The PDK used here is IHP SG13G2 with a modified .lib file: the timing, capacitance and power values were changed, while the .lef, .gds and wire RC files are unchanged. All results below are for the modified .lib, and differ from what the original PDK gives.

<file path="config.mk">
export PLATFORM = ihp-sg13g2
export DESIGN_NAME = fetch_stage
export DESIGN_NICKNAME = d
export VERILOG_FILES = /design/src/rtl/fetch_stage.sv
export SDC_FILE = /design/constraint.sdc
export NUM_CORES = 1
export LEC_CHECK = 0
export ABC_AREA = 1
export BUFFER_PORTS_ARGS = -buffer_cell sg13g2_buf_2
export CAP_MARGIN = 20
export CORE_MARGIN = 24
export CORE_UTILIZATION = 35
export CTS_BUF_LIST = sg13g2_buf_8
export CTS_CLUSTER_DIAMETER = 150
export DETAILED_ROUTE_END_ITERATION = 16
export LIB_FILES = /design/modified/sg13g2_stdcell_typ_1p20V_25C.lib
export PLACE_DENSITY = 0.57
export SLEW_MARGIN = 20
export SYNTH_ARGS = -nofsm -noshare
export SYNTH_HDL_FRONTEND = slang
export SYNTH_SLANG_ARGS = --single-unit
</file>
<file path="constraint.sdc">
create_clock -name clk -period 5.4 [get_ports clk]
set_input_delay 0.27 -clock clk [delete_from_list [all_inputs] [get_ports clk]]
set_output_delay 0.27 -clock clk [all_outputs]
set_load 0.01 [all_outputs]
</file>
<file path="src/rtl/fetch_stage.sv">
// Instruction fetch stage: owns the PC, keeps at most one imem read in flight and
// feeds a 2-entry buffer to the decoder. Define FETCH_PERF_CNT_EN for perf counters.
module fetch_stage #(
    parameter logic [31:0] RESET_PC = 32'h0000_0000
) (
    input  logic        clk,
    input  logic        rst_n,
    output logic        imem_req,
    output logic [31:0] imem_addr,
    input  logic        imem_gnt,
    input  logic        imem_rvalid,
    input  logic [31:0] imem_rdata,
    input  logic        redirect_valid,
    input  logic [31:0] redirect_pc,
    output logic        id_valid,
    input  logic        id_ready,
    output logic [31:0] id_instr,
    output logic [31:0] id_pc,
    output logic [5:0]  id_opcode,
    output logic [5:0]  id_func
`ifdef FETCH_PERF_CNT_EN
    ,
    output logic [31:0] perf_fetched,
    output logic [31:0] perf_stall
`endif
);

    typedef enum logic [1:0] {IDLE, REQ, WAIT} state_e;

    state_e            state_q;
    logic              req_q;
    logic [31:0]       pc_q;
    logic [31:0]       out_pc_q;
    logic              drop_q;
    logic [1:0]        count_q;
    logic [1:0]        count_d;
    logic              wptr_q;
    logic              rptr_q;
    logic [1:0][31:0]  instr_q;
    logic [1:0][31:0]  ipc_q;

    logic push;
    logic pop;
    logic grant;

    assign push  = (state_q == WAIT) && imem_rvalid && !drop_q;
    assign pop   = id_valid && id_ready;
    assign grant = (state_q == REQ) && imem_gnt;

    always_comb begin
        count_d = count_q + {1'b0, push} - {1'b0, pop};
    end

    always_ff @(posedge clk or negedge rst_n) begin
        if (!rst_n) begin
            state_q  <= IDLE;
            req_q    <= 1'b0;
            pc_q     <= RESET_PC;
            out_pc_q <= 32'h0;
            drop_q   <= 1'b0;
            count_q  <= 2'd0;
            wptr_q   <= 1'b0;
            rptr_q   <= 1'b0;
            instr_q  <= '0;
            ipc_q    <= '0;
        end else if (redirect_valid) begin
            count_q <= 2'd0;
            wptr_q  <= 1'b0;
            rptr_q  <= 1'b0;
            pc_q    <= {redirect_pc[31:2], 2'b00};
            // A response still owed by memory must be swallowed before re-issuing.
            if (((state_q == WAIT) && !imem_rvalid) || grant) begin
                drop_q  <= 1'b1;
                state_q <= WAIT;
                req_q   <= 1'b0;
            end else begin
                drop_q  <= 1'b0;
                state_q <= REQ;
                req_q   <= 1'b1;
            end
        end else begin
            if (push) begin
                instr_q[wptr_q] <= imem_rdata;
                ipc_q[wptr_q]   <= out_pc_q;
                wptr_q          <= ~wptr_q;
            end
            if (pop)
                rptr_q <= ~rptr_q;
            count_q <= count_d;

            case (state_q)
                IDLE: begin
                    if (count_q <= 2'd1) begin
                        state_q <= REQ;
                        req_q   <= 1'b1;
                    end
                end
                REQ: begin
                    if (imem_gnt) begin
                        out_pc_q <= pc_q;
                        pc_q     <= pc_q + 32'd4;
                        state_q  <= WAIT;
                        req_q    <= 1'b0;
                    end
                end
                WAIT: begin
                    if (imem_rvalid) begin
                        drop_q <= 1'b0;
                        if (count_d <= 2'd1) begin
                            state_q <= REQ;
                            req_q   <= 1'b1;
                        end else begin
                            state_q <= IDLE;
                            req_q   <= 1'b0;
                        end
                    end
                end
                default: begin
                    state_q <= IDLE;
                    req_q   <= 1'b0;
                end
            endcase
        end
    end

    assign imem_req  = req_q;
    assign imem_addr = pc_q;
    assign id_valid  = (count_q != 2'd0);
    assign id_instr  = instr_q[rptr_q];
    assign id_pc     = ipc_q[rptr_q];
    assign id_opcode = id_instr[31:26];
    assign id_func   = id_instr[5:0];

`ifdef FETCH_PERF_CNT_EN
    logic [31:0] fetched_q;
    logic [31:0] stall_q;

    // Words discarded by a same-cycle redirect never reach the buffer, so are not counted.
    always_ff @(posedge clk or negedge rst_n) begin
        if (!rst_n) begin
            fetched_q <= 32'h0;
            stall_q   <= 32'h0;
        end else begin
            if (push && !redirect_valid)
                fetched_q <= fetched_q + 32'd1;
            if (id_valid && !id_ready)
                stall_q <= stall_q + 32'd1;
        end
    end

    assign perf_fetched = fetched_q;
    assign perf_stall   = stall_q;
`endif

endmodule

</file>
<file path="ihp-sg13g2_excerpts/config.mk">
# Some lines of ihp-sg13g2/config.mk
# The design's config.mk overrides what is set with ?=.
export DONT_USE_CELLS += \
sg13g2_lgcp_1 \
sg13g2_sighold \
sg13g2_slgcp_1 \
sg13g2_dfrbp_2
export IO_PLACER_V ?= Metal2
export IO_PLACER_H ?= Metal3
export MIN_ROUTING_LAYER    ?= Metal2
export MAX_ROUTING_LAYER    ?= Metal5
</file>
<file path="ihp-sg13g2_excerpts/tech.lef">
# Some lines of ihp-sg13g2/lef/sg13g2_tech.lef
LAYER Metal1
  TYPE ROUTING ;
  DIRECTION HORIZONTAL ;
  PITCH 0.42 ;
  WIDTH 0.16 ;
END Metal1
LAYER Metal2
  TYPE ROUTING ;
  DIRECTION VERTICAL ;
  PITCH 0.48 ;
  WIDTH 0.20 ;
END Metal2
LAYER Metal3
  TYPE ROUTING ;
  DIRECTION HORIZONTAL ;
  PITCH 0.42 ;
  WIDTH 0.20 ;
END Metal3
LAYER Metal4
  TYPE ROUTING ;
  DIRECTION VERTICAL ;
  PITCH 0.48 ;
  WIDTH 0.20 ;
END Metal4
LAYER Metal5
  TYPE ROUTING ;
  DIRECTION HORIZONTAL ;
  PITCH 0.42 ;
  WIDTH 0.20 ;
END Metal5
# Some lines of ihp-sg13g2/lef/sg13g2_stdcell.lef
SITE CoreSite
  CLASS CORE ;
  SIZE 0.48 BY 3.78 ;
END CoreSite
</file>
<file path="ihp-sg13g2_excerpts/setRC.tcl">
# Some lines of ihp-sg13g2/setRC.tcl
# kohm/um and pF/um, for estimates until the routed wires are extracted.
set_layer_rc -layer Metal2 -resistance 2.53519E-03 -capacitance 1.69121E-04
set_layer_rc -layer Metal3 -resistance 1.54329E-03 -capacitance 1.82832E-04
set_layer_rc -layer Metal4 -resistance 6.31424E-04 -capacitance 1.66454E-04
set_layer_rc -layer Metal5 -resistance 6.84051E-04 -capacitance 8.57431E-05
set_wire_rc -signal -resistance 2.07259E-03 -capacitance 1.73072E-04
set_wire_rc -clock -resistance 2.48603E-03 -capacitance 1.44812E-04
</file>
<file path="ihp-sg13g2_excerpts/modified/cells.lib">
/* modified .lib: these are not the original PDK's values */
/* An excerpt, not the whole library; the values are the modified ones that the flow read. It holds,
   for a selection of cell families, the type with the most instances after synthesis of the first
   run. Some cells of the worst setup path after synthesis of the first run are included. Some of
   that path's arcs have their delay table, with only the index points near the path's slews and
   loads. The other tables are samples, cut to their first index points. Everything else is left
   out. */
/* /design/modified/sg13g2_stdcell_typ_1p20V_25C.lib (modified) */
library (sg13g2_stdcell_typ_1p20V_25C) {
  delay_model : table_lookup;
  capacitive_load_unit (1,pf);
  leakage_power_unit : "1pW";
  time_unit : "1ns";
  voltage_unit : "1V";
  nom_voltage : 1.2;
  power_lut_template (POWER_7x7ds1) {
    variable_1 : input_transition_time;
    variable_2 : total_output_net_capacitance;
  }
  lu_table_template (TIMING_DELAY_7x7ds1) {
    variable_1 : input_net_transition;
    variable_2 : total_output_net_capacitance;
  }
  power_lut_template (passive_POWER_7x1ds1) {
    variable_1 : input_transition_time;
  }
  cell (sg13g2_a21o_1) {
    area : 12.7008;
    cell_leakage_power : 201.036;
    pin (X) {
      direction : "output";
      function : "((A1*A2)+B1)";
      timing () {
        related_pin : "A1";
        timing_sense : positive_unate;
        timing_type : combinational;
        cell_rise (TIMING_DELAY_7x7ds1) {
          index_1 ("0.0186, 0.0966");
          index_2 ("0.001, 0.0234, 0.039");
          values ( \
            "0.0969224, 0.181752, 0.234568", \
            "0.139972, 0.224951, 0.277741" \
          );
        }
      }
    }
    pin (A1) {
      direction : "input";
      capacitance : 0.00271758;
    }
    pin (A2) {
      direction : "input";
      capacitance : 0.00280734;
    }
    pin (B1) {
      direction : "input";
      capacitance : 0.00263163;
    }
  }
  cell (sg13g2_buf_1) {
    area : 7.2576;
    cell_leakage_power : 151.134;
    pin (X) {
      direction : "output";
      function : "A";
      timing () {
        related_pin : "A";
        timing_sense : positive_unate;
        timing_type : combinational;
        cell_rise (TIMING_DELAY_7x7ds1) {
          index_1 ("0.0186, 0.0966, 0.174");
          index_2 ("0.001, 0.0234");
          values ( \
            "0.0442338, 0.10263", \
            "0.0738471, 0.132813", \
            "0.0923713, 0.151993" \
          );
        }
      }
    }
    pin (A) {
      direction : "input";
      capacitance : 0.00196915;
    }
  }
  cell (sg13g2_dfrbpq_1) {
    area : 48.9888;
    cell_leakage_power : 418.623;
    pin (Q) {
      direction : "output";
      function : "IQ";
      timing () {
        related_pin : "CLK";
        timing_sense : non_unate;
        timing_type : rising_edge;
        cell_rise (TIMING_DELAY_7x7ds1) {
          index_1 ("0.0186, 0.0966, 0.174");
          index_2 ("0.0234, 0.039");
          values ( \
            "0.241496, 0.28871", \
            "0.283075, 0.330416", \
            "0.310923, 0.358251" \
          );
        }
      }
    }
    pin (CLK) {
      direction : "input";
      capacitance : 0.00340671;
      internal_power () {
        rise_power (passive_POWER_7x1ds1) {
          index_1 ("0.0186, 0.0966");
          values ( \
            "0.0111573, 0.0107671" \
          );
        }
      }
    }
    pin (D) {
      direction : "input";
      capacitance : 0.00174613;
    }
    pin (RESET_B) {
      direction : "input";
      capacitance : 0.00625659;
    }
    ff (IQ,IQN) {
      clear : "RESET_B'";
      clocked_on : "CLK";
      next_state : "D";
    }
  }
  cell (sg13g2_inv_1) {
    area : 5.4432;
    cell_leakage_power : 45.3623;
    pin (Y) {
      direction : "output";
      function : "!(A)";
    }
    pin (A) {
      direction : "input";
      capacitance : 0.00364166;
    }
  }
  cell (sg13g2_inv_4) {
    area : 10.8864;
    pin (Y) {
      direction : "output";
      function : "!(A)";
      timing () {
        related_pin : "A";
        timing_sense : negative_unate;
        timing_type : combinational;
        cell_rise (TIMING_DELAY_7x7ds1) {
          index_1 ("0.0186, 0.0966");
          index_2 ("0.001, 0.0936");
          values ( \
            "0.0253992, 0.128303", \
            "0.0472203, 0.192772" \
          );
        }
      }
    }
    pin (A) {
      direction : "input";
      capacitance : 0.0142508;
    }
  }
  cell (sg13g2_mux2_1) {
    area : 18.144;
    cell_leakage_power : 189.681;
    pin (X) {
      direction : "output";
      function : "(!S*A0)+(S*A1)";
      timing () {
        related_pin : "A0";
        timing_sense : positive_unate;
        timing_type : combinational;
        cell_rise (TIMING_DELAY_7x7ds1) {
          index_1 ("0.0186, 0.0966, 0.174");
          index_2 ("0.001, 0.0234");
          values ( \
            "0.0839835, 0.159055", \
            "0.121735, 0.19716", \
            "0.147425, 0.2238" \
          );
        }
      }
    }
    pin (A0) {
      direction : "input";
      capacitance : 0.00330885;
    }
    pin (A1) {
      direction : "input";
      capacitance : 0.00343269;
    }
    pin (S) {
      direction : "input";
      capacitance : 0.00600987;
    }
  }
  cell (sg13g2_nand2_1) {
    area : 7.2576;
    cell_leakage_power : 87.7452;
    pin (Y) {
      direction : "output";
      function : "!(A*B)";
      timing () {
        related_pin : "A";
        timing_sense : negative_unate;
        timing_type : combinational;
        cell_rise (TIMING_DELAY_7x7ds1) {
          index_1 ("0.0186, 0.0966, 0.174, 0.3294");
          index_2 ("0.001, 0.0234, 0.039");
          values ( \
            "0.0204462, 0.0781743, 0.117086", \
            "0.039335, 0.116562, 0.156862", \
            "0.0487614, 0.146977, 0.192091", \
            "0.0606014, 0.194116, 0.250755" \
          );
        }
      }
      internal_power () {
        related_pin : "B";
        rise_power (POWER_7x7ds1) {
          index_1 ("0.0186, 0.0966");
          index_2 ("0.001, 0.0234");
          values ( \
            "0.00163043, 0.00175375", \
            "0.00150292, 0.00163996" \
          );
        }
      }
    }
    pin (A) {
      direction : "input";
      capacitance : 0.00291479;
    }
    pin (B) {
      direction : "input";
      capacitance : 0.0030079;
    }
  }
  cell (sg13g2_nand2_2) {
    area : 10.8864;
    pin (Y) {
      direction : "output";
      function : "!(A*B)";
      timing () {
        related_pin : "B";
        timing_sense : negative_unate;
        timing_type : combinational;
        cell_fall (TIMING_DELAY_7x7ds1) {
          index_1 ("0.0186, 0.0966, 0.174");
          index_2 ("0.001, 0.0468");
          values ( \
            "0.0301858, 0.119867", \
            "0.0516199, 0.153138", \
            "0.0636537, 0.181533" \
          );
        }
      }
    }
    pin (A) {
      direction : "input";
      capacitance : 0.00564754;
    }
    pin (B) {
      direction : "input";
      capacitance : 0.00577026;
    }
  }
  cell (sg13g2_nand3_1) {
    area : 9.072;
    pin (Y) {
      direction : "output";
      function : "!(A*B*C)";
      timing () {
        related_pin : "A";
        timing_sense : negative_unate;
        timing_type : combinational;
        cell_fall (TIMING_DELAY_7x7ds1) {
          index_1 ("0.0186, 0.0966");
          index_2 ("0.001, 0.0234");
          values ( \
            "0.0395366, 0.162219", \
            "0.0624785, 0.195373" \
          );
        }
      }
    }
    pin (A) {
      direction : "input";
      capacitance : 0.00290857;
    }
    pin (B) {
      direction : "input";
      capacitance : 0.00303958;
    }
    pin (C) {
      direction : "input";
      capacitance : 0.00300896;
    }
  }
  cell (sg13g2_nand4_1) {
    area : 10.8864;
    pin (Y) {
      direction : "output";
      function : "!(A*B*C*D)";
      timing () {
        related_pin : "A";
        timing_sense : negative_unate;
        timing_type : combinational;
        cell_fall (TIMING_DELAY_7x7ds1) {
          index_1 ("0.0186, 0.0966, 0.174");
          index_2 ("0.001, 0.0234");
          values ( \
            "0.051428, 0.212589", \
            "0.0749554, 0.242551", \
            "0.0915327, 0.272471" \
          );
        }
      }
    }
    pin (A) {
      direction : "input";
      capacitance : 0.00289974;
    }
    pin (B) {
      direction : "input";
      capacitance : 0.00304044;
    }
    pin (C) {
      direction : "input";
      capacitance : 0.00305936;
    }
    pin (D) {
      direction : "input";
      capacitance : 0.00302933;
    }
  }
  cell (sg13g2_nor2_1) {
    area : 7.2576;
    cell_leakage_power : 109.459;
    pin (Y) {
      direction : "output";
      function : "!(A+B)";
    }
    pin (A) {
      direction : "input";
      capacitance : 0.00297987;
    }
    pin (B) {
      direction : "input";
      capacitance : 0.00286068;
    }
  }
  cell (sg13g2_nor2b_2) {
    area : 12.7008;
    pin (Y) {
      direction : "output";
      function : "!(A+!B_N)";
      timing () {
        related_pin : "A";
        timing_sense : negative_unate;
        timing_type : combinational;
        cell_rise (TIMING_DELAY_7x7ds1) {
          index_1 ("0.0966, 0.174");
          index_2 ("0.001, 0.0468");
          values ( \
            "0.0718274, 0.28314", \
            "0.0863845, 0.330151" \
          );
        }
      }
    }
    pin (A) {
      direction : "input";
      capacitance : 0.00555822;
    }
    pin (B_N) {
      direction : "input";
      capacitance : 0.00262686;
    }
  }
  cell (sg13g2_o21ai_1) {
    area : 9.072;
    cell_leakage_power : 105.111;
    pin (Y) {
      direction : "output";
      function : "!((A1+A2)*B1)";
      timing () {
        related_pin : "A1";
        timing_sense : negative_unate;
        timing_type : combinational;
        cell_rise (TIMING_DELAY_7x7ds1) {
          index_1 ("0.0186, 0.0966, 0.174");
          index_2 ("0.001, 0.0234");
          values ( \
            "0.0882308, 0.295188", \
            "0.12586, 0.337962", \
            "0.150327, 0.37457" \
          );
        }
      }
      internal_power () {
        related_pin : "B1";
        rise_power (POWER_7x7ds1) {
          index_1 ("0.0186, 0.0966");
          index_2 ("0.001, 0.0234, 0.039");
          values ( \
            "0.0024166, 0.00314943, 0.00313855", \
            "0.00219775, 0.00281263, 0.00286824" \
          );
        }
      }
    }
    pin (A1) {
      direction : "input";
      capacitance : 0.00364127;
    }
    pin (A2) {
      direction : "input";
      capacitance : 0.00360785;
    }
    pin (B1) {
      direction : "input";
      capacitance : 0.0034664;
    }
  }
  cell (sg13g2_or2_2) {
    area : 10.8864;
    cell_leakage_power : 200.062;
    pin (X) {
      direction : "output";
      function : "(A+B)";
      timing () {
        related_pin : "A";
        timing_sense : positive_unate;
        timing_type : combinational;
        cell_rise (TIMING_DELAY_7x7ds1) {
          index_1 ("0.0186, 0.0966");
          index_2 ("0.001, 0.0468");
          values ( \
            "0.0712378, 0.14786", \
            "0.115691, 0.193135" \
          );
        }
      }
    }
    pin (A) {
      direction : "input";
      capacitance : 0.00223504;
    }
    pin (B) {
      direction : "input";
      capacitance : 0.0020781;
    }
  }
  cell (sg13g2_tielo) {
    area : 7.2576;
    cell_leakage_power : 72.8885;
    pin (L_LO) {
      direction : "output";
      function : "0";
    }
  }
  cell (sg13g2_xnor2_1) {
    area : 14.5152;
    cell_leakage_power : 204.505;
    pin (Y) {
      direction : "output";
      function : "!(A^B)";
      timing () {
        related_pin : "A";
        timing_sense : non_unate;
        timing_type : combinational;
        cell_rise (TIMING_DELAY_7x7ds1) {
          index_1 ("0.0186, 0.0966");
          index_2 ("0.001, 0.0234");
          values ( \
            "0.0766985, 0.262845", \
            "0.115532, 0.308202" \
          );
        }
      }
    }
    pin (A) {
      direction : "input";
      capacitance : 0.00550935;
    }
    pin (B) {
      direction : "input";
      capacitance : 0.00498654;
    }
  }
}
</file>
The following results are with the modified .lib, not the original.
# After elaboration in Yosys (flattened, before gate mapping)
# Index checks and enable logic that the tools add are counted.
classes:
  addsub: 3
  order_cmp: 5
  eq_ne: 5
  n_mux: 34
  n_bitwise: 3
  n_reduce_logical: 22
op_table:
  columns: ["cell", "count"]
  rows:
  - ["32-bit 2-to-1 mux", 8]
  - ["64-bit bitwise mux", 2]
  - ["32-bit by 3-bit adder with 32-bit output (second input constant)", 1]
  - ["32-bit demux with 1-bit select", 1]
  - ["1-bit 2-to-1 mux", 15]
  - ["2-bit nonzero test", 7]
  - ["2-bit 2-to-1 mux", 6]
  - ["3-bit != test (second input constant)", 3]
  - ["1-bit logical AND", 6]
  - ["2-bit case mux with 3 select lines", 1]
  - ["2-bit AND reduction", 3]
  - ["3-bit AND reduction", 2]
  - ["2-bit by 1-bit <= comparator with 1-bit output (second input constant)", 2]
  - ["1-bit by 2-bit < comparator with 1-bit output (second input constant)", 2]
  - ["1-bit NOT", 3]
  - ["1-bit case mux with 3 select lines", 1]
  - ["2-bit by 1-bit adder with 2-bit output", 1]
  - ["2-bit by 1-bit == test with 1-bit output (second input constant)", 1]
  - ["2-bit == test (second input constant)", 1]
  - ["1-bit logical NOT", 2]
  - ["2-bit logical NOT", 1]
  - ["2-bit by 1-bit subtractor with 2-bit output", 1]
  - ["1-bit greater-or-equal comparator (second input constant)", 1]
  - ["1-bit logical OR", 1]
totals:
  regBits: 200
  input_bits: 70
  elab_cells: 84

# Longest topological paths before layout
# Gate-level depths: netlist of the first run.
depth:
  word_depth: 10
  depth_mapped: 19
  depth_no_buf: 19

# Worst setup path before layout of the first run
# Ideal clock, no wire load.
synth_timing:
  path_kind: "reg2reg"
  from: "register pc_q[2], in the netlist imem_addr[2]"
  to: "register pc_q[31], in the netlist imem_addr[31]"
  setup_time_ns: 0.136
  arrival_ns: 2.228
  required_ns: 5.264
  slack_ns: 3.036
  stages_incl_launch_ff: 18
  cell_sequence: "dfrbpq_1 nand2_2 inv_4 nand4_1 nor2b_2 nand4_1 nor2b_2 nand4_1 nor2b_2 nand4_1 nor2b_2 nand4_1 nor2b_2 nand4_1 nor2b_2 nand4_1 nand2_1 nand3_1"
synth_via:
  elab_chain_cells: 4
synth_lines:
  columns: ["element", "line_no", "rtl"]
  rows:
  - ["start, declared", "32", "logic [31:0] pc_q;"]
  - ["start signal, assigned", "70", "pc_q <= {redirect_pc[31:2], 2'b00};"]
  - ["start signal, assigned", "101", "pc_q <= pc_q + 32'd4;"]
  - ["32-bit by 3-bit adder with 32-bit output", "101", null]
  - ["32-bit 2-to-1 mux", "99", "if (imem_gnt) begin"]
  - ["32-bit 2-to-1 mux", "91", "case (state_q)"]
  - ["32-bit 2-to-1 mux", "66", "end else if (redirect_valid) begin"]
# Every way passes these cells. The select of a mux whose other input is x is not followed.
# A chain may end at the register's enable or synchronous reset.

# Worst setup path in the final report of the first run
# Same ends and word-level chain as after synthesis.

# Cells and area after synthesis of the first run, for the excerpt's cell types
synth_cell_usage:
  columns: ["cell", "count", "area_um2"]
  rows:
  - ["nand2_1", 236, 1712.8]
  - ["dfrbpq_1", 191, 9356.9]
  - ["o21ai_1", 170, 1542.2]
  - ["inv_1", 101, 549.8]
  - ["buf_1", 73, 529.8]
  - ["mux2_1", 62, 1124.9]
  - ["nand3_1", 44, 399.2]
  - ["nand4_1", 15, 163.3]
  - ["nor2_1", 15, 108.9]
  - ["a21o_1", 7, 88.9]
  - ["nor2b_2", 6, 76.2]
  - ["xnor2_1", 1, 14.5]
  - ["inv_4", 1, 10.9]
  - ["nand2_2", 1, 10.9]
  - ["or2_2", 1, 10.9]
  - ["tielo", 1, 7.3]
  - ["other types (10)", 30, 299.3]
  - ["all cells", 955, 16006.6]

# Worst setup path after synthesis of the first run, arc by arc
# Ideal clock, no wire load.
synth_path_start:
  path_kind: "reg2reg"
  launch_clock_arrival_ns: 0.0000
synth_path_arcs:
  columns: ["cell", "pins", "edge_in_out", "input_transition_ns", "load_pF", "arc_delay_ns", "out_arrival_ns"]
  rows:
  - ["dfrbpq_1", "CLK to Q", "rise to rise", 0.0000, 0.0290, 0.2486, 0.2486]
  - ["nand2_2", "B to Y", "rise to fall", 0.1370, 0.0169, 0.0962, 0.3448]
  - ["inv_4", "A to Y", "fall to rise", 0.0697, 0.0089, 0.0509, 0.3957]
  - ["nand4_1", "A to Y", "rise to fall", 0.0396, 0.0112, 0.1320, 0.5278]
  - ["nor2b_2", "A to Y", "fall to rise", 0.1458, 0.0066, 0.1096, 0.6374]
  - ["nand4_1", "A to Y", "rise to fall", 0.0932, 0.0117, 0.1537, 0.7911]
  - ["nor2b_2", "A to Y", "fall to rise", 0.1526, 0.0096, 0.1264, 0.9175]
  - ["nand4_1", "A to Y", "rise to fall", 0.1100, 0.0112, 0.1548, 1.0724]
  - ["nor2b_2", "A to Y", "fall to rise", 0.1486, 0.0096, 0.1254, 1.1977]
  - ["nand4_1", "A to Y", "rise to fall", 0.1092, 0.0112, 0.1550, 1.3528]
  - ["nor2b_2", "A to Y", "fall to rise", 0.1491, 0.0103, 0.1290, 1.4818]
  - ["nand4_1", "A to Y", "rise to fall", 0.1129, 0.0112, 0.1561, 1.6379]
  - ["nor2b_2", "A to Y", "fall to rise", 0.1496, 0.0096, 0.1256, 1.7635]
  - ["nand4_1", "A to Y", "rise to fall", 0.1094, 0.0112, 0.1551, 1.9186]
  - ["nor2b_2", "A to Y", "fall to rise", 0.1491, 0.0059, 0.1066, 2.0253]
  - ["nand4_1", "A to Y", "rise to fall", 0.0899, 0.0057, 0.1083, 2.1336]
  - ["nand2_1", "A to Y", "fall to rise", 0.0980, 0.0029, 0.0462, 2.1798]
  - ["nand3_1", "A to Y", "rise to fall", 0.0350, 0.0018, 0.0486, 2.2284]
synth_path_end:
  arrival_ns: 2.2284
  required_ns: 5.2644
  slack_ns: 3.0359

The following results are with the modified .lib, not the original.
==> run summary, run 1 <==
RSZ-0062 raised after global routing: no
Yosys warnings: 1
Antenna fix cells: 0
CTS tree: built
DR vias: 7,048
First-pass GRT wire length: 50,500 um
Routability congestion estimate: 0.548
Die ar.: 0.0686 mm2
Final core occ: 42.7%
Number of buffers added on ports: 173
Post-synthesis cell type count: 26
DR iter-0 viols: 337
Final hold violations: 0
Setup repair bufs after CTS: 0
Chip height: 262 um
CP Class: flip-flop to flip-flop
Final period utilization: 52.9%
Vias per inst: 5.83
WP data arrival: 2.98 ns
#FFs+latches synth: 191
Share of post-route cells with drive strength above 1: 19.1%
Core Region: 0.0444 mm2
Area Overhead vs Synth: 18.4%
Maximum clock frequency: 0.350 GHz
Routed len/inst: 27.5 um
Worst EP required: 5.53 ns
Gr usage total: 6.35%
CTS max path bufs: 3
Die Span X: 262 um
Max-fanout violation count: 1
Max-cap violation count: 0
Outcome: finished with violations
Mapped Cells: 955
# hold bufs at CTS: 0
Worst relative slew slack: 80.7%
Endpoint type of the worst setup path: flip-flop
Fin nets: 1,279
Root Driver: buf_8
Peak fanout along the critical path: 6
Layout fillers: 2,795
Clock Latency Late Sink: 0.26 ns
Pins Over Slew Limit: 0
Hpwl dp: 25,900 um
Grt total ovfl: 0
Leak pwr: 2060 nW
Failing checks: fanout limit
Syn Area/Cell: 16.8 um2
Antenna viol nets, final: 0
Clock sinks: 191
Post_cts resized: 0
Final setup skew: 0.00454 ns
Clock transition at the registers of the reported paths: 0.03 ns
Initial core utilization: 36.0%
Row count: 55
Num CTS Buffers: 49
Initial antenna violation count: 0
P per Cell Area: 248 mW/mm2
Vias in the first global route: 7,386
# DRC: 0
Minimum clock period: 2.85 ns
Post-Route WL: 33,200 um
Hold Path Class: input pin to asynchronous set/reset pin
Pin count of the biggest net entering global routing: 17
Worst slew pin tran: 0.485 ns
Maximum VDD drop: 0.00297 V
Netlist Area Pre-Place: 0.0160 mm2
# Taps: 0
IO Count: 180
Htree depth: 5
Fin Setup TNS: 0 ns
Sequential area share after synthesis: 58.5%
Drt first pass iters: 4
Worst Setup Start Kind: flip-flop
Final setup viols: 0
registers in the layout, indices dropped and copies added, names as in the netlist:
register and cells:
out_pc_q 30, rptr_q 1, state_q 2, count_q 2
wptr_q 1, ipc_q 60, drop_q 1, imem_addr 30
instr_q 64
synthesized netlist by cell type:
library cell  number  area [um2]
buf_4              1        14.5
or2_1              1        9.07
nand3b_1           2        25.4
a21o_1             7        88.9
a221oi_1           2        29.0
a22oi_1            2        21.7
or2_2              1        10.9
nor2b_1            1        9.07
dfrbpq_1         191        9360
xnor2_1            1        14.5
o21ai_1          170        1540
nor3_1             2        18.1
inv_4              1        10.9
nor2b_2            6        76.2
nand2_1          236        1710
nand3_1           44         399
buf_2              1        9.07
a21oi_1            4        36.3
nand2_2            1        10.9
tielo              1        7.26
nand4_1           15         163
buf_1             73         530
nor2_1            15         109
nand2b_1          14         127
inv_1            101         550
mux2_1            62        1120
worst paths after layout:
check                                            end                startpoint  cells after the start  slack [ns]
setup reg to reg           imem_addr[31]$_DFFE_PN0P_  imem_addr[2]$_DFFE_PN0P_                     17        2.55
setup / recovery           imem_addr[31]$_DFFE_PN0P_  imem_addr[2]$_DFFE_PN0P_                     17        2.55
min in group clk            imem_addr[5]$_DFFE_PN0P_            redirect_pc[5]                      3        0.20
hold reg to reg                   drop_q$_DFFE_PN0P_        drop_q$_DFFE_PN0P_                      2        0.31
hold / removal             imem_addr[25]$_DFFE_PN0P_                     rst_n                      1        0.20
max in group asynchronous    instr_q[61]$_DFFE_PN0P_                     rst_n                      7        3.89
worst max-delay path: stages, from the launching register on:
cell	delay [ns]
dfrbpq_1	0.28
nand2_2	0.10
inv_4	0.06
nand4_1	0.16
nor2b_2	0.12
nand4_1	0.19
nor2b_2	0.16
nand4_1	0.22
nor2b_2	0.15
nand4_1	0.18
nor2b_2	0.18
nand4_1	0.19
nor2b_2	0.15
nand4_1	0.20
nor2b_2	0.14
nand4_1	0.14
nand2_1	0.05
nand3_1	0.05
per-stage QoR:
step	instances	setup slack (ns)	instance area [um2]	hold slack [ns]	power, mW
after floorplan	958	3.04	16000	0.288	3.34
after global placement	1158	2.58	17800	0.299	3.78
after detailed placement	1158	2.56	17800	0.304	3.80
after CTS	1208	2.55	18900	0.172	4.75
after global routing	1208	2.22	18900	0.166	4.95
final	1208	2.55	18900	0.196	4.70
placed cells by master (no fill, tap or decap):
cell type / Yosys / final
nand2_1: 236 / 236
dfrbpq_1: 191 / 191
buf_2: 1 / 173
o21ai_1: 170 / 170
inv_1: 101 / 102
buf_1: 73 / 102
mux2_1: 62 / 62
buf_8: 0 / 49
nand3_1: 44 / 44
nor2_1: 15 / 15
nand4_1: 15 / 15
nand2b_1: 14 / 14
a21o_1: 7 / 7
nor2b_2: 6 / 6
a21oi_1: 4 / 4
tielo: 1 / 4
nor3_1: 2 / 2
a22oi_1: 2 / 2
nand3b_1: 2 / 2
a221oi_1: 2 / 2
xnor2_1: 1 / 1
nor2b_1: 1 / 1
nand2_2: 1 / 1
inv_4: 1 / 1
or2_2: 1 / 1
or2_1: 1 / 1
routing by layer:
| metal | track usage (%) | routed length (um) | vias to the layer above |
|---|---|---|---|
| Metal1 | - | - | 3756 |
| Metal2 | 14.2 | 16500 | 3239 |
| Metal3 | 11.4 | 16400 | 53 |
| Metal4 | 0.0502 | 269 | 0 |
| Metal5 | 0 | 0 | - |
report_power, final:
group	internal [mW]	switching, mW
clock	0.534	0.412
sequential	2.53	0.164
combinational	0.476	0.579
cell families after synthesis:
family	count (synthesis)	share of synthesized area, %
AND/OR/NAND/NOR	338	16.7
flip-flops	191	58.5
AO/OA/AOI/OAI	185	10.7
buffers and inverters	177	6.96
multiplexers	62	7.03
XOR/XNOR	1	0.0907
other	1	0.0453
layout make-up:
class | count | area [um2] | share of cell area, %
multi-input combinational | 586 | 5530 | 29.2
tie | 4 | 29.0 | 0.153
timing repair buffer | 275 | 2310 | 12.2
clock buffer | 49 | 1160 | 6.10
inverter | 102 | 561 | 2.96
clock inverter | 1 | 5.44 | 0.0287
sequential | 191 | 9360 | 49.4
Note: power is estimated with default switching activity, not from simulation.
==> run 2, diff against run 1 <==
Settings changed: PLACE_DENSITY 0.57 to 0.59.
Clock period 5.4 ns to 2.5 ns, I/O delays scaled along.
The following results are with the modified .lib, not the original.
==> run summary, run 2 (synthesis gave the netlist of run 1 again) <==
Grt total ovfl: 0 (unchanged)
Worst EP required: 2.62 ns (was 5.53 ns)
Flop pwr share: 57.1% (was 57.3%)
Power, Total: 10.2 mW (was 4.70 mW)
Clock Latency Late Sink: 0.25 ns (was 0.26 ns)
Maximum clock frequency: 0.434 GHz (was 0.350 GHz)
Worst slew pin tran: 0.459 ns (was 0.485 ns)
Worst Setup Start Kind: flip-flop (unchanged)
Share of post-route cells with drive strength above 1: 20.0% (was 19.1%)
Hpwl dp: 26,700 um (was 25,900 um)
Top reg by flops: instr_q (unchanged)
Final setup viols: 0 (unchanged)
Final hold violations: 0 (unchanged)
Clock transition at the registers of the reported paths: 0.03 ns (about the same)
Routed len/inst: 27.0 um (was 27.5 um)
Commonest non-fill, non-tap cell in the layout: nand2_1 (unchanged)
Num CTS Buffers: 49 (unchanged)
Dpl ws: 0.0597 ns (was 2.56 ns)
CP peak stage delay: 0.20 ns (was 0.28 ns)
DR vias: 7,077 (was 7,048)
Root Driver: buf_8 (unchanged)
CTS tree: built (unchanged)
CP most frequent cell: nand4_1 (unchanged)
Failing checks: fanout limit (unchanged)
Slowest-stage cell, CP: dfrbpq_2 (was dfrbpq_1)
Minimum clock period: 2.31 ns (was 2.85 ns)
Core Region: 0.0444 mm2 (unchanged)
# DRC: 0 (unchanged)
Endpoint type of the worst setup path: flip-flop (unchanged)
Vias in the first global route: 7,544 (was 7,386)
Cell internal pwr: 7.66 mW (was 3.54 mW)
Worst Path Buf+Inv: 4 (was 1)
Antenna viol nets, final: 0 (unchanged)
Switch share: 24.7% (was 24.6%)
Biggest regs: instr_q (64), ipc_q (60) (unchanged)
IO Count: 180 (unchanged)
Drt first pass iters: 4 (unchanged)
Clock sinks: 191 (unchanged)
Initial antenna violation count: 0 (unchanged)
Most frequent cells in the layout: nand2_1, dfrbpq_1, buf_2, o21ai_1, buf_1 (was nand2_1, dfrbpq_1, buf_2, o21ai_1)
Number of buffers added on ports: 173 (unchanged)
Post-Route WL: 33,800 um (was 33,200 um)
DR iter-0 viols: 294 (was 337)
Htree depth: 5 (unchanged)
# Taps: 0 (unchanged)
Initial core utilization: 36.0% (unchanged)
Crit-path leading delay family: simple AND/OR/NAND/NOR gates (unchanged)
Antenna fix cells: 0 (unchanged)
Switching power: 2.51 mW (was 1.16 mW)
Die ar.: 0.0686 mm2 (unchanged)
CTS max path bufs: 3 (unchanged)
Final setup skew: 0.00506 ns (was 0.00454 ns)
RSZ-0062 raised after global routing: yes (was no)
Uppermost layer routed: Metal4 (unchanged)
CP Cell Sequence: buf_1 > nand2_2 > inv_4 > nand4_1 > buf_2 > nor2b_2 > nand4_1 > nor2b_2 > nand4_1 > buf_2 > nor2b_2 > nand4_1 > nor2b_2 > nand4_1 > nor2b_2 > nand4_1 > nor2b_2 > nand4_1 > nand2_1 > nand3_1 (was nand2_2 > inv_4 > nand4_1 > nor2b_2 > nand4_1 > nor2b_2 > nand4_1 > nor2b_2 > nand4_1 > nor2b_2 > nand4_1 > nor2b_2 > nand4_1 > nor2b_2 > nand4_1 > nand2_1 > nand3_1)
Max-cap violation count: 0 (unchanged)
# hold bufs at CTS: 0 (unchanged)
P per Cell Area: 528 mW/mm2 (was 248 mW/mm2)
Max-fanout violation count: 1 (unchanged)
Max reg flops: 64 (unchanged)
WL Metal2: 17,600 um (was 16,500 um)
Chip height: 262 um (unchanged)
Final period utilization: 92.2% (was 52.9%)
Comb pwr share: 22.8% (was 22.5%)
Outcome: finished with violations (unchanged)
First-pass GRT wire length: 51,300 um (was 50,500 um)
Fin nets: 1,319 (was 1,279)
Area Overhead vs Synth: 20.4% (was 18.4%)
Vias per inst: 5.67 (was 5.83)
Pin count of the biggest net entering global routing: 17 (unchanged)
WP data arrival: 2.43 ns (was 2.98 ns)
Routability congestion estimate: 0.539 (was 0.548)
Pins Over Slew Limit: 0 (unchanged)
DR WL Metal3: 15,900 um (was 16,400 um)
Worst relative slew slack: 81.7% (was 80.7%)
Hold Path Class: input pin to flip-flop (was input pin to asynchronous set/reset pin)
Setup ws final: 0.194 ns (was 2.55 ns)
Share of total power in the clock network: 20.1% (was 20.2%)
Peak fanout along the critical path: 3 (was 6)
Row count: 55 (unchanged)
Maximum VDD drop: 0.00609 V (was 0.00297 V)
Metal4 WL: 224 um (was 269 um)
Gr usage total: 6.38% (was 6.35%)
Leak pwr: 2050 nW (was 2060 nW)
Die Span X: 262 um (unchanged)
CP Class: flip-flop to flip-flop (unchanged)
run 2: path summary, 6_finish.rpt:
check,slack [ns],cells after the start,start,end
hold / removal,0.06,3,redirect_pc[16],imem_addr[16]$_DFFE_PN0P_
setup / recovery,0.19,20,imem_addr[3]$_DFFE_PN0P_,imem_addr[31]$_DFFE_PN0P_
min in group asynchronous,0.08,1,rst_n,out_pc_q[24]$_DFFE_PN0P_
max in group asynchronous,1.57,5,rst_n,out_pc_q[4]$_DFFE_PN0P_
setup reg to reg,0.19,20,imem_addr[3]$_DFFE_PN0P_,imem_addr[31]$_DFFE_PN0P_
hold reg to reg,0.31,2,drop_q$_DFFE_PN0P_,drop_q$_DFFE_PN0P_
run 2: area by class of cell:
| cell class | count | area [um2] |
|---|---|---|
| Clock buffer | 49 | 1160 |
| Clock inverter | 1 | 5.44 |
| Fill cell | 2713 | 25100 |
| Inverter | 102 | 561 |
| Multi-Input combinational cell | 586 | 5540 |
| Sequential cell | 191 | 9360 |
| Tie cell | 4 | 29.0 |
| Timing Repair Buffer | 315 | 2620 |
run 2: power groups by stage:
stage                     clock, mW  combinational [mW]  sequential (mW)
final                          2.04                2.32             5.81
after global routing           2.20                2.61             5.89
after CTS                      2.08                2.39             5.81
after detailed placement          0                2.37             5.85
after global placement            0                2.35             5.83
after floorplan                   0                1.46             5.76
run 2: what timing repair did:
action	in CTS	in global routing
endpoints found under the setup margin	0	6
setup buffers	0	14
gates resized for setup	0	6
run 2: per-stage QoR:
step                      setup TNS [ns]  area, um2  util [%]  hold WS [ns]  instances
after CTS                              0      19200      43.1        0.0317       1234
after global placement                 0      18000      40.5         0.299       1184
after detailed placement               0      18000      40.5         0.300       1184
after global routing             -0.0905      19300      43.4        0.0327       1248
final                                  0      19300      43.4        0.0566       1248
after floorplan                        0      16000         -         0.231        958
run 2: layer usage:
metal / global-route usage, % / up-vias
Metal4: 0 / 0
Metal3: 11.0 / 42
Metal1: - / 3845
Metal2: 14.9 / 3190
Metal5: 0 / -
run 2: tightest hold or removal path, delay by kind of cell:
kind          cells  cell delay, ns
buf+inv           1            0.05
simple gates      2            0.09
==> run 3, diff against run 2 <==
Settings changed: CORE_UTILIZATION 35 to 51, PLACE_DENSITY 0.59 to 0.81.
The following results are with the modified .lib, not the original.
==> run summary, run 3 (synthesis gave the netlist of run 1 again) <==
Vias in the first global route: 7,327 (was 7,544)
Endpoint type of the worst setup path: flip-flop (unchanged)
Peak fanout along the critical path: 4 (was 3)
Grt total ovfl: 0 (unchanged)
Biggest regs: instr_q (64), ipc_q (60) (unchanged)
Clock transition at the registers of the reported paths: 0.03 ns (about the same)
Fin nets: 1,315 (was 1,319)
Outcome: finished with violations (unchanged)
Pin count of the biggest net entering global routing: 17 (unchanged)
Clock sinks: 191 (unchanged)
Initial antenna violation count: 0 (unchanged)
Die ar.: 0.0507 mm2 (was 0.0686 mm2)
Antenna fix cells: 0 (unchanged)
Failing checks: fanout limit (unchanged)
CP Class: flip-flop to flip-flop (unchanged)
DR vias: 7,125 (was 7,077)
Final setup viols: 0 (unchanged)
Maximum VDD drop: 0.00893 V (was 0.00609 V)
Final hold violations: 0 (unchanged)
Worst EP required: 2.63 ns (was 2.62 ns)
Worst slew pin tran: 0.316 ns (was 0.459 ns)
Pins Over Slew Limit: 0 (unchanged)
WP data arrival: 2.49 ns (was 2.43 ns)
Most frequent cells in the layout: nand2_1, dfrbpq_1, buf_2, o21ai_1, buf_1 (unchanged)
Worst-case reg-to-reg path depth: 18 (was 20)
# DRC: 0 (unchanged)
Placed cells: 1,178 (was 1,184)
P per Cell Area: 529 mW/mm2 (was 528 mW/mm2)
Core Region: 0.0308 mm2 (was 0.0444 mm2)
Hpwl dp: 24,800 um (was 26,700 um)
Routability congestion estimate: 0.565 (was 0.539)
Final period utilization: 94.3% (was 92.2%)
First-pass GRT wire length: 48,700 um (was 51,300 um)
Metal4 WL: 601 um (was 224 um)
Worst Setup Start Kind: flip-flop (unchanged)
# Taps: 0 (unchanged)
Final setup skew: 0.00645 ns (was 0.00506 ns)
Finished Layout Cells: 1,244 (was 1,248)
Root Driver: buf_8 (unchanged)
Top reg by flops: instr_q (unchanged)
Num CTS Buffers: 49 (unchanged)
Routed len/inst: 25.6 um (was 27.0 um)
Max reg flops: 64 (unchanged)
Layout fillers: 1,519 (was 2,713)
WHS: 0.0488 ns (was 0.0566 ns)
Minimum clock period: 2.36 ns (was 2.31 ns)
Gr usage total: 8.16% (was 6.38%)
Maximum clock frequency: 0.424 GHz (was 0.434 GHz)
Post-Route WL: 31,900 um (was 33,800 um)
Max-cap violation count: 0 (unchanged)
IO Count: 180 (unchanged)
DR iter-0 viols: 357 (was 294)
Share of post-route cells with drive strength above 1: 19.6% (was 20.0%)
WL Metal2: 16,200 um (was 17,600 um)
Drt first pass iters: 4 (unchanged)
CTS max path bufs: 3 (unchanged)
DR WL Metal3: 15,100 um (was 15,900 um)
Die Span X: 225 um (was 262 um)
Area Overhead vs Synth: 20.3% (was 20.4%)
Vias per inst: 5.73 (was 5.67)
Antenna viol nets, final: 0 (unchanged)
Worst relative slew slack: 87.4% (was 81.7%)
# hold bufs at CTS: 0 (unchanged)
Htree depth: 5 (unchanged)
Chip height: 225 um (was 262 um)
Number of buffers added on ports: 173 (unchanged)
Row count: 46 (was 55)
Leak pwr: 1010 nW (was 2050 nW)
CTS tree: built (unchanged)
Initial core utilization: 52.0% (was 36.0%)
Hold Path Class: input pin to flip-flop (unchanged)
Clock Latency Late Sink: 0.26 ns (was 0.25 ns)
RSZ-0062 raised after global routing: yes (unchanged)
Max-fanout violation count: 1 (unchanged)
Commonest non-fill, non-tap cell in the layout: nand2_1 (unchanged)
Hold depth: 3 (unchanged)
[run 3: cell types whose count changed in the layout (fill, tap and decap cells not counted), sizes merged]
cell  before  now
buf      364  360
[run 3: area by class of cell]
| class | count | area, um2 | area share, % |
|---|---|---|---|
| sequential | 191 | 9360 | 48.6 |
| multi-input combinational | 586 | 5540 | 28.8 |
| timing repair buffer | 311 | 2600 | 13.5 |
| clock buffer | 49 | 1160 | 6.00 |
| inverter | 102 | 561 | 2.91 |
| tie | 4 | 29.0 | 0.151 |
| clock inverter | 1 | 5.44 | 0.0283 |
[run 3: per-layer routing]
metal	vias to the layer above	track usage, %	part of all wire, %
Metal1	3828	-	-
Metal2	3172	19.1	51
Metal3	125	13.9	47
Metal4	0	0.189	1.9
Metal5	-	0	0
[run 3: repair_timing]
action / CTS / global route
gates resized for setup: 0 / 10
endpoints found under the setup margin: 0 / 6
setup buffers: 0 / 16
[run 3: where the power goes]
part           internal, mW  total, mW  switching (mW)
clock network          1.15       2.04           0.886
logic                  1.04       2.32            1.27
registers              5.47       5.83           0.361
[run 3: worst paths after layout]
check,slack (ns),start,endpoint
hold / removal,0.05,redirect_pc[23],imem_addr[23]$_DFFE_PN0P_
setup reg to reg,0.14,imem_addr[3]$_DFFE_PN0P_,imem_addr[30]$_DFFE_PN0P_
setup / recovery,0.14,imem_addr[3]$_DFFE_PN0P_,imem_addr[30]$_DFFE_PN0P_
hold reg to reg,0.31,drop_q$_DFFE_PN0P_,drop_q$_DFFE_PN0P_
min in group asynchronous,0.12,rst_n,out_pc_q[29]$_DFFE_PN0P_
max in group asynchronous,1.59,rst_n,instr_q[59]$_DFFE_PN0P_
[run 3: per-stage QoR]
| step | power (mW) | worst slack (ns) | setup TNS (ns) | cell area, um2 | utilization (%) |
|---|---|---|---|---|---|
| 6_report | 10.2 | 0.143 | 0 | 19300 | 62.5 |
| 5_1_grt | 10.7 | -0.0490 | -0.190 | 19300 | 62.5 |
| 4_1_cts | 10.2 | 0.0573 | 0 | 19100 | 62.0 |
| 3_5_place_dp | 8.19 | 0.0740 | 0 | 17900 | 58.2 |
| 3_3_place_gp | 8.10 | 0.119 | 0 | 17900 | 58.2 |
| 2_1_floorplan | 7.21 | 0.136 | 0 | 16000 | - |
[run 3: critical path, stage by stage, from the launching register on]
cell      delay, ns
dfrbpq_2       0.21
buf_8          0.07
nand4_1        0.15
nor2_1         0.14
nand4_1        0.09
buf_2          0.10
nor2_2         0.09
nand4_1        0.17
nor2_2         0.12
nand4_1        0.14
nor2_2         0.12
nand4_1        0.11
nor2_1         0.13
nand4_1        0.14
nor2_2         0.14
nand4_1        0.17
nand2_1        0.06
nand3_1        0.06
nand2_1        0.03
